==> src/rtl/game_tick_pkg.sv <==
`default_nettype none
// ============================================================================
// Module      : game_tick_pkg
// Description : Shared types and helpers for the Bricks game tick generator:
//               run-state encoding, timeout length and speed clamping.
// Revision    : 1.0 - initial release
// ============================================================================
package game_tick_pkg;

    // Run state of the tick generator
    typedef enum logic [1:0] {
        IDLE  = 2'd0,
        RUN   = 2'd1,
        PAUSE = 2'd2
    } state_t;

    // Seconds of play before the optional timeout ends the round
    localparam int unsigned TIMEOUT_SEC = 60;

    // Limit a requested speed level to the highest supported level
    function automatic int unsigned clamp_speed(input int unsigned req,
                                                input int unsigned max_lvl);
        return (req > max_lvl) ? max_lvl : req;
    endfunction

endpackage
`default_nettype wire

==> src/rtl/game_tick_gen_period_counter.sv <==
`default_nettype none
// ============================================================================
// Module      : period_counter
// Description : Free-running modulo counter. Counts 0..period-1 while en is
//               high and flags the terminal count combinationally so the
//               parent can register its pulse on the same edge as the wrap.
// Revision    : 1.0 - initial release
// ============================================================================
module period_counter #(
    parameter int CNT_W = 8
) (
    input  logic             clk,
    input  logic             resetN,
    input  logic             clr,
    input  logic             en,
    input  logic [CNT_W-1:0] period,
    output logic             wrap
);

    logic [CNT_W-1:0] r_count;

    // Terminal count reached on an enabled cycle; a held count never wraps
    assign wrap = en & (r_count == (period - CNT_W'(1)));

    // Count register: clear wins, otherwise advance only when enabled
    always_ff @(posedge clk or negedge resetN) begin
        if (!resetN) begin
            r_count <= '0;
        end else if (clr) begin
            r_count <= '0;
        end else if (en) begin
            r_count <= wrap ? '0 : (r_count + CNT_W'(1));
        end
    end

endmodule
`default_nettype wire

==> src/rtl/game_tick_gen.sv <==
`default_nettype none
// ============================================================================
// Module      : game_tick_gen
// Description : Game-pace tick generator for Bricks. Produces a speed-
//               selectable tick with a 50% duty toggle, a real-time 1 s
//               pulse and a saturating elapsed-seconds count, with
//               start/restart and pause/resume control.
//               Optional macro GAME_TICK_TIMEOUT_EN adds a sticky timeout
//               output that stops play after TIMEOUT_SEC seconds.
// Revision    : 1.0 - initial release
// ============================================================================
module game_tick_gen
    import game_tick_pkg::*;
#(
    parameter  int CLK_HZ    = 50000000,
    parameter  int MAX_SPEED = 3,
    parameter  int SEC_W     = 8,
    localparam int CNT_W     = $clog2(CLK_HZ + 1),
    localparam int SPD_W     = $clog2(MAX_SPEED + 1)
) (
    input  logic             clk,
    input  logic             resetN,
    input  logic             startN,
    input  logic             pause,
    input  logic [SPD_W-1:0] speed,
    output logic             tick,
    output logic             duty50,
    output logic             sec_pulse,
    output logic [SEC_W-1:0] elapsed_sec,
`ifdef GAME_TICK_TIMEOUT_EN
    output logic             timeout,
`endif
    output logic             running
);

    localparam logic [CNT_W-1:0] BASE_PERIOD = CNT_W'(CLK_HZ);
    localparam logic [SEC_W-1:0] SEC_MAX     = '1;

    state_t           state;
    state_t           state_nxt;
    logic [SPD_W-1:0] r_speed;
    logic [CNT_W-1:0] w_tick_period;
    logic             w_restart;
    logic             w_count_en;
    logic             w_clr;
    logic             w_tick_wrap;
    logic             w_sec_wrap;
    logic             w_timeout_hit;

    assign w_restart     = ~startN;
    // Pause in the same cycle as a terminal count freezes the count at P-1
    assign w_count_en    = startN & (state == RUN) & ~pause & ~w_timeout_hit;
    assign w_clr         = w_restart | (state == IDLE);
    assign w_tick_period = BASE_PERIOD >> r_speed;

`ifdef GAME_TICK_TIMEOUT_EN
    assign w_timeout_hit = (state == RUN) && (32'(elapsed_sec) >= TIMEOUT_SEC);

    // Sticky timeout flag, cleared only by restart or reset
    always_ff @(posedge clk or negedge resetN) begin
        if (!resetN) begin
            timeout <= 1'b0;
        end else if (w_restart) begin
            timeout <= 1'b0;
        end else if (w_timeout_hit) begin
            timeout <= 1'b1;
        end
    end
`else
    assign w_timeout_hit = 1'b0;
`endif

    period_counter #(.CNT_W(CNT_W)) u_tick_cnt (
        .clk    (clk),
        .resetN (resetN),
        .clr    (w_clr),
        .en     (w_count_en),
        .period (w_tick_period),
        .wrap   (w_tick_wrap)
    );

    period_counter #(.CNT_W(CNT_W)) u_sec_cnt (
        .clk    (clk),
        .resetN (resetN),
        .clr    (w_clr),
        .en     (w_count_en),
        .period (BASE_PERIOD),
        .wrap   (w_sec_wrap)
    );

    // State register; running is registered alongside it
    always_ff @(posedge clk or negedge resetN) begin
        if (!resetN) begin
            state   <= IDLE;
            running <= 1'b0;
        end else begin
            state   <= state_nxt;
            running <= (state_nxt == RUN);
        end
    end

    // Next-state logic: restart overrides everything, then timeout, then pause
    always_comb begin
        state_nxt = state;
        if (w_restart) begin
            state_nxt = RUN;
        end else begin
            case (state)
                IDLE:    state_nxt = IDLE;
                RUN: begin
                    if (w_timeout_hit) begin
                        state_nxt = IDLE;
                    end else if (pause) begin
                        state_nxt = PAUSE;
                    end
                end
                PAUSE: begin
                    if (!pause) begin
                        state_nxt = RUN;
                    end
                end
                default: state_nxt = IDLE;
            endcase
        end
    end

    // Speed is sampled only at restart and at each tick so periods never change mid-way
    always_ff @(posedge clk or negedge resetN) begin
        if (!resetN) begin
            r_speed <= '0;
        end else if (w_restart || (w_count_en && w_tick_wrap)) begin
            r_speed <= SPD_W'(clamp_speed(32'(speed), 32'(MAX_SPEED)));
        end
    end

    // Gameplay tick and its half-rate toggle; restart gives an immediate tick
    always_ff @(posedge clk or negedge resetN) begin
        if (!resetN) begin
            tick   <= 1'b0;
            duty50 <= 1'b0;
        end else if (w_restart) begin
            tick   <= 1'b1;
            duty50 <= 1'b0;
        end else begin
            tick <= w_count_en & w_tick_wrap;
            if (w_count_en && w_tick_wrap) begin
                duty50 <= ~duty50;
            end
        end
    end

    // Real-time second pulse and saturating seconds count
    always_ff @(posedge clk or negedge resetN) begin
        if (!resetN) begin
            sec_pulse   <= 1'b0;
            elapsed_sec <= '0;
        end else if (w_restart) begin
            sec_pulse   <= 1'b0;
            elapsed_sec <= '0;
        end else begin
            sec_pulse <= w_count_en & w_sec_wrap;
            if (w_count_en && w_sec_wrap && (elapsed_sec != SEC_MAX)) begin
                elapsed_sec <= elapsed_sec + SEC_W'(1);
            end
        end
    end

endmodule
`default_nettype wire

==> config.mk <==
export PLATFORM = asap7
export DESIGN_NAME = game_tick_gen
export DESIGN_NICKNAME = d
export VERILOG_FILES = /design/src/rtl/game_tick_pkg.sv /design/src/rtl/game_tick_gen_period_counter.sv /design/src/rtl/game_tick_gen.sv
export SDC_FILE = /design/constraint.sdc
export NUM_CORES = 1
export LEC_CHECK = 0
export BUFFER_PORTS_ARGS = -buffer_cell BUFx4_ASAP7_75t_R
export CORE_UTILIZATION = 50
export CORNER = BC
export DETAILED_ROUTE_END_ITERATION = 7
export GPL_TIMING_DRIVEN = 0
export PLACE_DENSITY = 0.7
export SLEW_MARGIN = 30
export SYNTH_ARGS = -nofsm -noshare
export SYNTH_HDL_FRONTEND = slang
export SYNTH_SLANG_ARGS = --single-unit
export TNS_END_PERCENT = 5
==> constraint.sdc <==
# times in ps, capacitances in fF
create_clock -name clk -period 250 [get_ports clk]
set_input_delay 25 -clock clk [delete_from_list [all_inputs] [get_ports clk]]
set_output_delay 25 -clock clk [all_outputs]
set_load 0.5 [all_outputs]
==> impl_metrics.toml, run 1 <==
[global_routing]
grt_pass1_vias = 3583
grt_max_degree = 68
grt_usage = 0.08114
grt_overflow = 0
grt_pass1_wl_um = 1706

[logic_synthesis]
yosysTopAreaCellShare = 0.4534
synth-warning-count = 1
yosysSeqAreaShare = 0.4534
yosys-top-cells-area = "DFFASRHQNx1, OR3x1, AND3x1"
synth.avg_cell_area_sq_um = 0.1463
netlist_instances = 383
ys_types = 33
ys_ff_latch = 67
synth_top_area_cell = "DFFASRHQNx1"
async_flop_share = 1.000
syn_area_sq_um = 56.02
synthFlopType = "DFFASRHQNx1"

[clock_tree]
htreeDepth = 3
cts_buffers = 9
cts_root_buffer = "BUFx2"
cts_tree = "built"
cts_max_path_buffers = 2
cts.sinks = 67
clock_latency_ps = 47
clkTransAtPathRegs_ps = 24

[placed_design]
io_buffers = 16
dp_cells = 541
gp_congestion = 0.5332
hpwl_um = 718.9
pre_cts_ws_ps = -14.63

[die]
rows = 38
start_util = 0.5185
die-area_sq_um = 158.4
io_pins = 18
die_w_um = 12.58
core_sq_um = 108.0
die_h_um = 12.58

[drt]
avgViaCountPerCell = 6.815
m2Wirelength_um = 408
wirelength_um = 1042
initialDrtViolationCount = 91
num_vias = 3973
dr.pass1.iters = 3
wl_m3_um = 542
wl_m4_um = 74
drc = 0
wl_per_cell_um = 1.787
ant_nets = 0

[worst_setup_path]
ff2ff_setup_slack_ps = 3
r2r-start = "u_tick_cnt.r_count[7]"
reg2reg_depth = 6
cp_data_required_time_ps = 284
crit_arrival_ps = 281
cp-end-kind = "flip-flop"
path_class = "reg -> reg"
cp-start-kind = "flip-flop"
rr_endpoint = "u_tick_cnt.r_count[19]"
cp-startpoint = "u_tick_cnt.r_count[7]"
cp_max_fo = 5

[timing]
max_slew.worst_pin.slew_ps = 141.9
relSlewSlack = 0.5566
fin_crit_sh = 0.9896
setup_viol = 0
rsz0062_at_grt = "true"
fin_ws_ps = 2.600
holdWs_ps = 3.763
slew_viol_final = 0
hold_viol = 0
skew_ps = 4.656
fmax_mhz = 4042
post-route-min-period_ps = 247.4

[pwr]
power_density_nw_per_um2 = 9155
ir_drop_v = 0.004163
p_leak_nw = 33.31

[cells_and_area]
fin_nets = 508
area_growth_pct = 19.21
antenna_cells = 0
layoutNonFillerInstCount = 583
drive_gt1_frac = 0.3136
layout_common_cells = "DFFASRHQNx1, TIEHIx1, OR3x1"
finish.utilization = 0.6181

[job]
maxCapViolations = 0

[outcome]
outcome = "complete, no violations"

[min_path]
worstHoldPathType = "in -> async"
-- power by group --
group / leakage (nW) / internal, mW / switching (mW)
combinational: 25.4 / 0.0353 / 0.0561
clock: 1.19 / 0.131 / 0.145
sequential: 6.75 / 0.234 / 0.00960
-- cells in the mapped netlist (2+ instances only) --
| master | n |
|---|---|
| OR3x1 | 40 |
| OA211x2 | 9 |
| AND3x1 | 33 |
| AND4x1 | 4 |
| AO32x1 | 3 |
| BUFx6f | 2 |
| OA21x2 | 8 |
| NOR2x1 | 9 |
| OAI21x1 | 17 |
| NOR3x1 | 4 |
| AND2x2 | 26 |
| OR2x2 | 17 |
| AO21x1 | 11 |
| INVx1 | 37 |
| XOR2x2 | 11 |
| DFFASRHQNx1 | 67 |
| XNOR2x2 | 12 |
| OR5x1 | 11 |
| BUFx2 | 8 |
| AOI21x1 | 4 |
| AOI211x1 | 3 |
| OR4x1 | 16 |
| NAND2x1 | 20 |
| OAI22x1 | 2 |
-- per-stage QoR --
step / area (sq um) / setup TNS (ps) / total power [mW]
2_1_floorplan: 58.90 / 0 / 0.3140
3_3_place_gp: 62.75 / -36.00 / 0.3347
3_5_place_dp: 62.75 / -39.28 / 0.3352
4_1_cts: 65.68 / -2.925 / 0.6124
5_1_grt: 66.78 / -12.29 / 0.6342
6_report: 66.78 / 0 / 0.6113
-- repair_timing --
action,in CTS,in global routing
resized for setup,4,1
hold endpoints to repair,11,0
pin swaps,6,5
endpoints found under the setup margin,18,15
hold buffers,5,0
cloned,0,0
setup buffers,10,12
-- registers in the layout (all words and copies together), names as in the netlist --
register            cells
duty50                  1
elapsed_sec             8
r_speed                 2
running                 1
sec_pulse               1
state                   1
tick                    1
u_sec_cnt.r_count      26
u_tick_cnt.r_count     26
-- worst max path at each step --
stage                                   to  slack (ps)  depth (start not counted)
finish              u_tick_cnt.r_count[19]           3                          6
global placement    u_tick_cnt.r_count[19]         -14                          7
CTS                 u_tick_cnt.r_count[19]          -3                          6
floorplan           u_tick_cnt.r_count[19]           6                          7
global route                elapsed_sec[2]          -3                          6
detailed placement  u_tick_cnt.r_count[19]         -15                          7
-- layer usage --
metal  track usage  vias to the layer above  share of wire
M7               0                        -              0
M6               0                        0              0
M5         0.02010                        0          0.015
M4         0.01652                       18          0.071
M3          0.1645                      194           0.52
M2          0.1958                     2245           0.39
M1               -                     1516              -
-- layout make-up --
cell class | count | area, sq um
Tap cell | 76 | 2.216
Clock inverter | 3 | 0.2187
Multi-Input combinational cell | 268 | 28.17
Fill cell | 575 | 41.26
Timing Repair Buffer | 43 | 3.922
Sequential cell | 67 | 25.40
Inverter | 37 | 1.633
Clock buffer | 13 | 1.371
Buffer | 9 | 0.9185
Tie cell | 67 | 2.931
-- cell families after synthesis --
logic type                share of synthesized area
and+or+nand+nor                              0.3014
DFF                                          0.4534
AOI/OAI and AO/OA                            0.1309
buffers and inverters                       0.04451
xor gates and xnor gates                    0.06897
other                                     0.0007808
-- critical path, stage by stage, from the launching register on --
cell and delay [ps]:
DFFASRHQNx1 53, OR5x1 45, OR3x1 28, OR3x2 31, OR4x1 36, XOR2x2 28
AND2x2 14
No activity file was read; power rests on OpenSTA's default activity.
==> run 2, diff against run 1 <==
Settings changed: CORE_ASPECT_RATIO set to 1.4.
==> impl_metrics.toml, run 2 (synthesized netlist as in run 1, its figures left out) <==
[clock_tree]
cts_max_path_buffers = 2
clkTransAtPathRegs_ps = 18
htreeDepth = 3
cts_root_buffer = "BUFx4"
cts_tree = "built"
cts.sinks = 67
cts_buffers = 9
clock_latency_ps = 47

[timing]
tns_ps = 0
setup_viol = 0
fin_crit_sh = 0.9843
post-route-min-period_ps = 246.1
relSlewSlack = 0.5272
fin_ws_ps = 3.917
max_slew.worst_pin.slew_ps = 151.3
skew_ps = 3.037
hold_viol = 14
slew_viol_final = 0
holdWs_ps = -7.654
fmax_mhz = 4064
rsz0062_at_grt = "false"

[worst_setup_path]
rr_endpoint = "u_tick_cnt.r_count[23]"
cpPeakStageDelay_ps = 50
critPathTopFamily = "simple AND/OR/NAND/NOR gates"
path_class = "reg -> reg"
cp-startpoint = "u_tick_cnt.r_count[2]"
reg2reg_depth = 8
ff2ff_setup_slack_ps = 4
crit_arrival_ps = 289
crit_buf_inv = 2
crit_chain = "OR4x2 > OR3x1 > OR5x1 > AO211x2 > OA21x2 > BUFx6f > BUFx12f > AND2x2"
cp-end-kind = "flip-flop"
cp_max_fo = 10
cp-start-kind = "flip-flop"
cp_data_required_time_ps = 293
critPathSlowestCell = "DFFASRHQNx1"
r2r-start = "u_tick_cnt.r_count[2]"

[die]
start_util = 0.5062
rows = 46
die_w_um = 10.95
die_h_um = 14.52
core_sq_um = 110.7
die-area_sq_um = 159.0
io_pins = 18

[global_routing]
grt_pass1_vias = 3729
grt_max_degree = 68
grt_overflow = 0
grt_pass1_wl_um = 1723
grt_usage = 0.08382

[pwr]
power_density_nw_per_um2 = 10500
p_leak_nw = 34.12
power.share.clock = 0.529
power_switching_mw = 0.2154
p_int_mw = 0.4975
seqPwrFrac = 0.343
swShare = 0.3022
ir_drop_v = 0.003479
power_frac_comb = 0.129

[min_path]
worstHoldPathType = "in -> async"

[drt]
num_vias = 4036
avgViaCountPerCell = 6.738
wl_m4_um = 69
wirelength_um = 1065
drc = 0
m2Wirelength_um = 370
wl_m3_um = 597
initialDrtViolationCount = 99
ant_nets = 0
wl_per_cell_um = 1.778
dr.pass1.iters = 3

[cells_and_area]
layoutNonFillerInstCount = 599
seq_area_sq_um = 25.40
drive_gt1_frac = 0.3116
reg.largest.list = "u_sec_cnt.r_count x26, u_tick_cnt.r_count x26, elapsed_sec x8"
area_growth_pct = 21.21
fillers = 586
layout_common_cells = "DFFASRHQNx1, TIEHIx1, OR3x1"
finish.utilization = 0.6136
fin_nets = 508
antenna_cells = 0
multiInputGateArea_sq_um = 28.15

[outcome]
violations = "hold timing"
outcome = "finished with violations"

[placed_design]
gp_congestion = 0.5317
io_buffers = 16
pre_cts_ws_ps = -12.06
hpwl_um = 739
dp_cells = 557

[job]
maxCapViolations = 0
-- run 2: changes by cell type in the layout (fill, tap and decap cells not counted), moves of 3 or more --
cell    change
BUFx2      -10
BUFx12      +3
INVx3       -3
BUFx4       +9
-- run 2: area by class of cell --
class                           count  share of cell area
Clock buffer                       15             0.03178
Inverter                           37             0.02405
Buffer                              9             0.01353
Clock inverter                      1            0.001288
Timing Repair Buffer               43             0.05798
Tap cell                           92             0.03951
Sequential cell                    67              0.3741
Tie cell                           67             0.04316
Multi-Input combinational cell    268              0.4146
-- run 2: how the worst max path moves through the flow --
stage,to,depth (start not counted)
floorplan,u_tick_cnt.r_count[19],7
global placement,u_tick_cnt.r_count[19],7
detailed placement,u_tick_cnt.r_count[19],7
CTS,u_tick_cnt.r_count[19],6
global route,elapsed_sec[2],6
finish,u_tick_cnt.r_count[23],8
-- run 2: per-stage QoR --
| step | hold WS, ps | power, mW | cell area, sq um |
|---|---|---|---|
| 6_report | -7.654 | 0.7130 | 67.90 |
| 5_1_grt | -0.1073 | 0.7333 | 67.90 |
| 4_1_cts | 0.4511 | 0.7117 | 66.56 |
| 3_5_place_dp | 39.39 | 0.3352 | 63.22 |
| 3_3_place_gp | 39.55 | 0.3347 | 63.22 |
| 2_1_floorplan | 8.097 | 0.3140 | 58.90 |
-- run 2: worst register-to-register path, stage delays in order (launching register included) --
cell and delay, ps:
DFFASRHQNx1 50, OR4x2 41, OR3x1 24, OR5x1 35, AO211x2 21, OA21x2 19
BUFx6f 15, BUFx12f 20, AND2x2 17
-- run 2: power by group through the flow --
stage,Clock [mW],Combinational [mW],Sequential [mW]
finish,0.377,0.0916,0.244
global placement,0,0.0824,0.252
detailed placement,0,0.0830,0.252
CTS,0.379,0.0872,0.245
global route,0.392,0.0963,0.245
floorplan,0,0.0633,0.251
-- run 2: per-layer routing --
metal  vias up  part of all wire  GRT usage
M5           0             0.026    0.03062
M2        2309              0.35     0.1701
M7           -                 0          0
M6           0                 0          0
M4          25             0.065    0.01702
M3         185              0.56     0.1875
M1        1517                 -          -
-- run 2: timing repair --
item	in CTS	in global routing
resized for setup	3	1
hold buffers	3	1
setup buffers	9	14
pin swaps	4	9
endpoints found under the hold margin	4	1
setup endpoints to repair	14	13
==> run 3, diff against run 2 <==
Settings changed: ABC_AREA set to 1, BUFFER_PORTS_ARGS -buffer_cell BUFx4_ASAP7_75t_R to -buffer_cell BUFx3_ASAP7_75t_R, PLACE_DENSITY 0.7 to 0.69.
==> impl_metrics.toml, run 3 <==
[pwr]
power.share.clock = 0.485
total_power_mw = 0.6523
p_int_mw = 0.4161
ir_drop_v = 0.003478
power_density_nw_per_um2 = 8091
p_leak_nw = 38.25
power_frac_comb = 0.162
swShare = 0.3620
power_switching_mw = 0.2362
seqPwrFrac = 0.353

[worst_setup_path]
cp_data_required_time_ps = 283
reg2reg_depth = 9
rr_endpoint = "u_tick_cnt.r_count[19]"
r2r-start = "running"
path_class = "reg -> reg"
cp-end-kind = "flip-flop"
crit_arrival_ps = 273
cp-start-kind = "flip-flop"
cp_max_fo = 10
ff2ff_setup_slack_ps = 10

[timing]
setup_viol = 0
holdWs_ps = 4.572
fin_ws_ps = 9.705
slew_viol_final = 0
fmax_mhz = 4162
relSlewSlack = 0.4739
skew_ps = 3.502
fin_crit_sh = 0.9612
rsz0062_at_grt = "true"
tns_ps = 0
max_slew.worst_pin.slew_ps = 168.3
hold_viol = 0
post-route-min-period_ps = 240.3

[die]
die_h_um = 16.02
die-area_sq_um = 192.5
core_sq_um = 136.8
die_w_um = 12.02
io_pins = 18
start_util = 0.5132
rows = 51

[logic_synthesis]
yosys-top-cells-count = "NOR2x1, NAND2x1, INVx1, DFFASRHQNx1, OAI21x1"
synth_compound_area_frac = 0.1433
yosysMostFrequentCell = "NOR2x1"
yosysSeqAreaShare = 0.3617
synth_top_area_cell = "DFFASRHQNx1"
synth_xor_area_frac = 0.04111
yosys-top-cells-area = "DFFASRHQNx1, NOR2x1, NAND2x1"
synth_comb_area_leader = "simple AND/OR/NAND/NOR gates"
synth-simple-area-share = 0.3835
yosysTopAreaCellShare = 0.3617
synth.avg_cell_area_sq_um = 0.1291
ys_ff_latch = 67
syn_area_sq_um = 70.22
async_flop_share = 1.000
synthFlopType = "DFFASRHQNx1"
synth-adder-area-share = 0
netlist_instances = 544
ys_types = 32
synth-warning-count = 1

[placed_design]
gp_congestion = 0.5215
io_buffers = 17
dp_cells = 729
hpwl_um = 958.4
pre_cts_ws_ps = 1.504
detailed_place.area_sq_um = 77.57

[cells_and_area]
layoutNonFillerInstCount = 757
area_growth_pct = 14.83
finish.utilization = 0.5893
fin_nets = 656
design_area_sq_um = 80.63
reg.largest.list = "u_sec_cnt.r_count x26, u_tick_cnt.r_count x26, elapsed_sec x8"
drive_gt1_frac = 0.1893
layout_common_cells = "NOR2x1, NAND2x1, INVx1"
antenna_cells = 0
fillers = 736
seq_area_sq_um = 25.40
layout_commonest_cell = "NOR2x1"
multiInputGateArea_sq_um = 40.07

[clock_tree]
cts_max_path_buffers = 2
cts_root_buffer = "BUFx4"
cts.sinks = 67
htreeDepth = 3
cts_tree = "built"
clock_latency_ps = 48
clkTransAtPathRegs_ps = 18
cts_buffers = 9

[drt]
avgViaCountPerCell = 6.100
num_vias = 4618
dr.pass1.iters = 3
ant_nets = 0
wl_per_cell_um = 1.635
initialDrtViolationCount = 35
wirelength_um = 1238
drc = 0

[min_path]
hold_end = "elapsed_sec[7]"
min-delay-start = "startN"
holdPathStages = 4
worstHoldPathType = "in -> reg"

[global_routing]
grt_max_degree = 68
grt_pass1_wl_um = 1995
grt_pass1_vias = 4338
grt_usage = 0.07907
grt_overflow = 0

[job]
maxCapViolations = 0

[outcome]
outcome = "complete, no violations"
==> run 3: cell count changes after synthesis, moves of 9 or more <==
cell and change:
OAI21x1 +16, XNOR2x2 -10, AND3x1 -12, OR4x1 -14
OR5x1 -11, OR3x1 -39, NAND2x1 +74, INVx1 +36
NOR3x1 +9, NOR2x1 +89, NAND3x1 +18, OR2x2 -11
AOI21x1 +20
==> run 3: power groups by stage <==
stage | sequential (mW) | combinational [mW] | clock (mW)
finish | 0.230 | 0.105 | 0.317
CTS | 0.230 | 0.102 | 0.324
global route | 0.230 | 0.111 | 0.332
global placement | 0.237 | 0.0991 | 0
floorplan | 0.237 | 0.0785 | 0
detailed placement | 0.237 | 0.0995 | 0
==> run 3: worst max-delay path by stage <==
stage                 start                     end  cells after the start
floorplan           running          elapsed_sec[2]                      8
detailed placement  running   u_sec_cnt.r_count[23]                      8
global route        running  u_tick_cnt.r_count[19]                      9
CTS                 running          elapsed_sec[2]                      8
finish              running  u_tick_cnt.r_count[19]                      9
global placement    running   u_sec_cnt.r_count[23]                      8
==> run 3: final cells by class <==
class / instances / share of cell area
clock buffer: 12 / 0.01863
sequential: 67 / 0.3150
tap: 102 / 0.03689
buffer: 16 / 0.01718
multi-input combinational: 382 / 0.4969
clock inverter: 4 / 0.004521
inverter: 78 / 0.04376
tie: 67 / 0.03635
timing repair buffer: 29 / 0.03074
==> run 3: cell families (layout without fill, tap and decap cells) <==
| group | count (synthesis) | in the layout |
|---|---|---|
| compound gates | 87 | 87 |
| flops | 67 | 67 |
| other cells | 1 | 67 |
| simple gates | 277 | 277 |
| xor+xnor | 18 | 18 |
| buf+inv | 94 | 139 |
==> run 3: worst max-delay path, stage by stage, from the launching register on <==
cell and delay (ps):
DFFASRHQNx1 58, NOR2x1 23, NAND2x2 31, NOR2x1 14, NAND2x1 13, NOR2x1 10
NAND2x1 14, OAI21x1 17, BUFx6f 25, AOI21x1 12
==> run 3: what timing repair did <==
item,CTS,global route
pin swaps,0,4
setup buffers,0,4
hold buffers,6,2
endpoints found under the hold margin,4,2
setup endpoints to repair,4,24
resized for setup,1,2
==> run 3: per-layer routing <==
metal | wire (um) | global-route usage | vias up
M1 | - | - | 1842
M2 | 427 | 0.1583 | 2581
M3 | 708 | 0.1817 | 166
M4 | 63 | 0.01408 | 29
M5 | 38 | 0.02647 | 0
M6 | 0 | 0 | 0
M7 | 0 | 0 | -
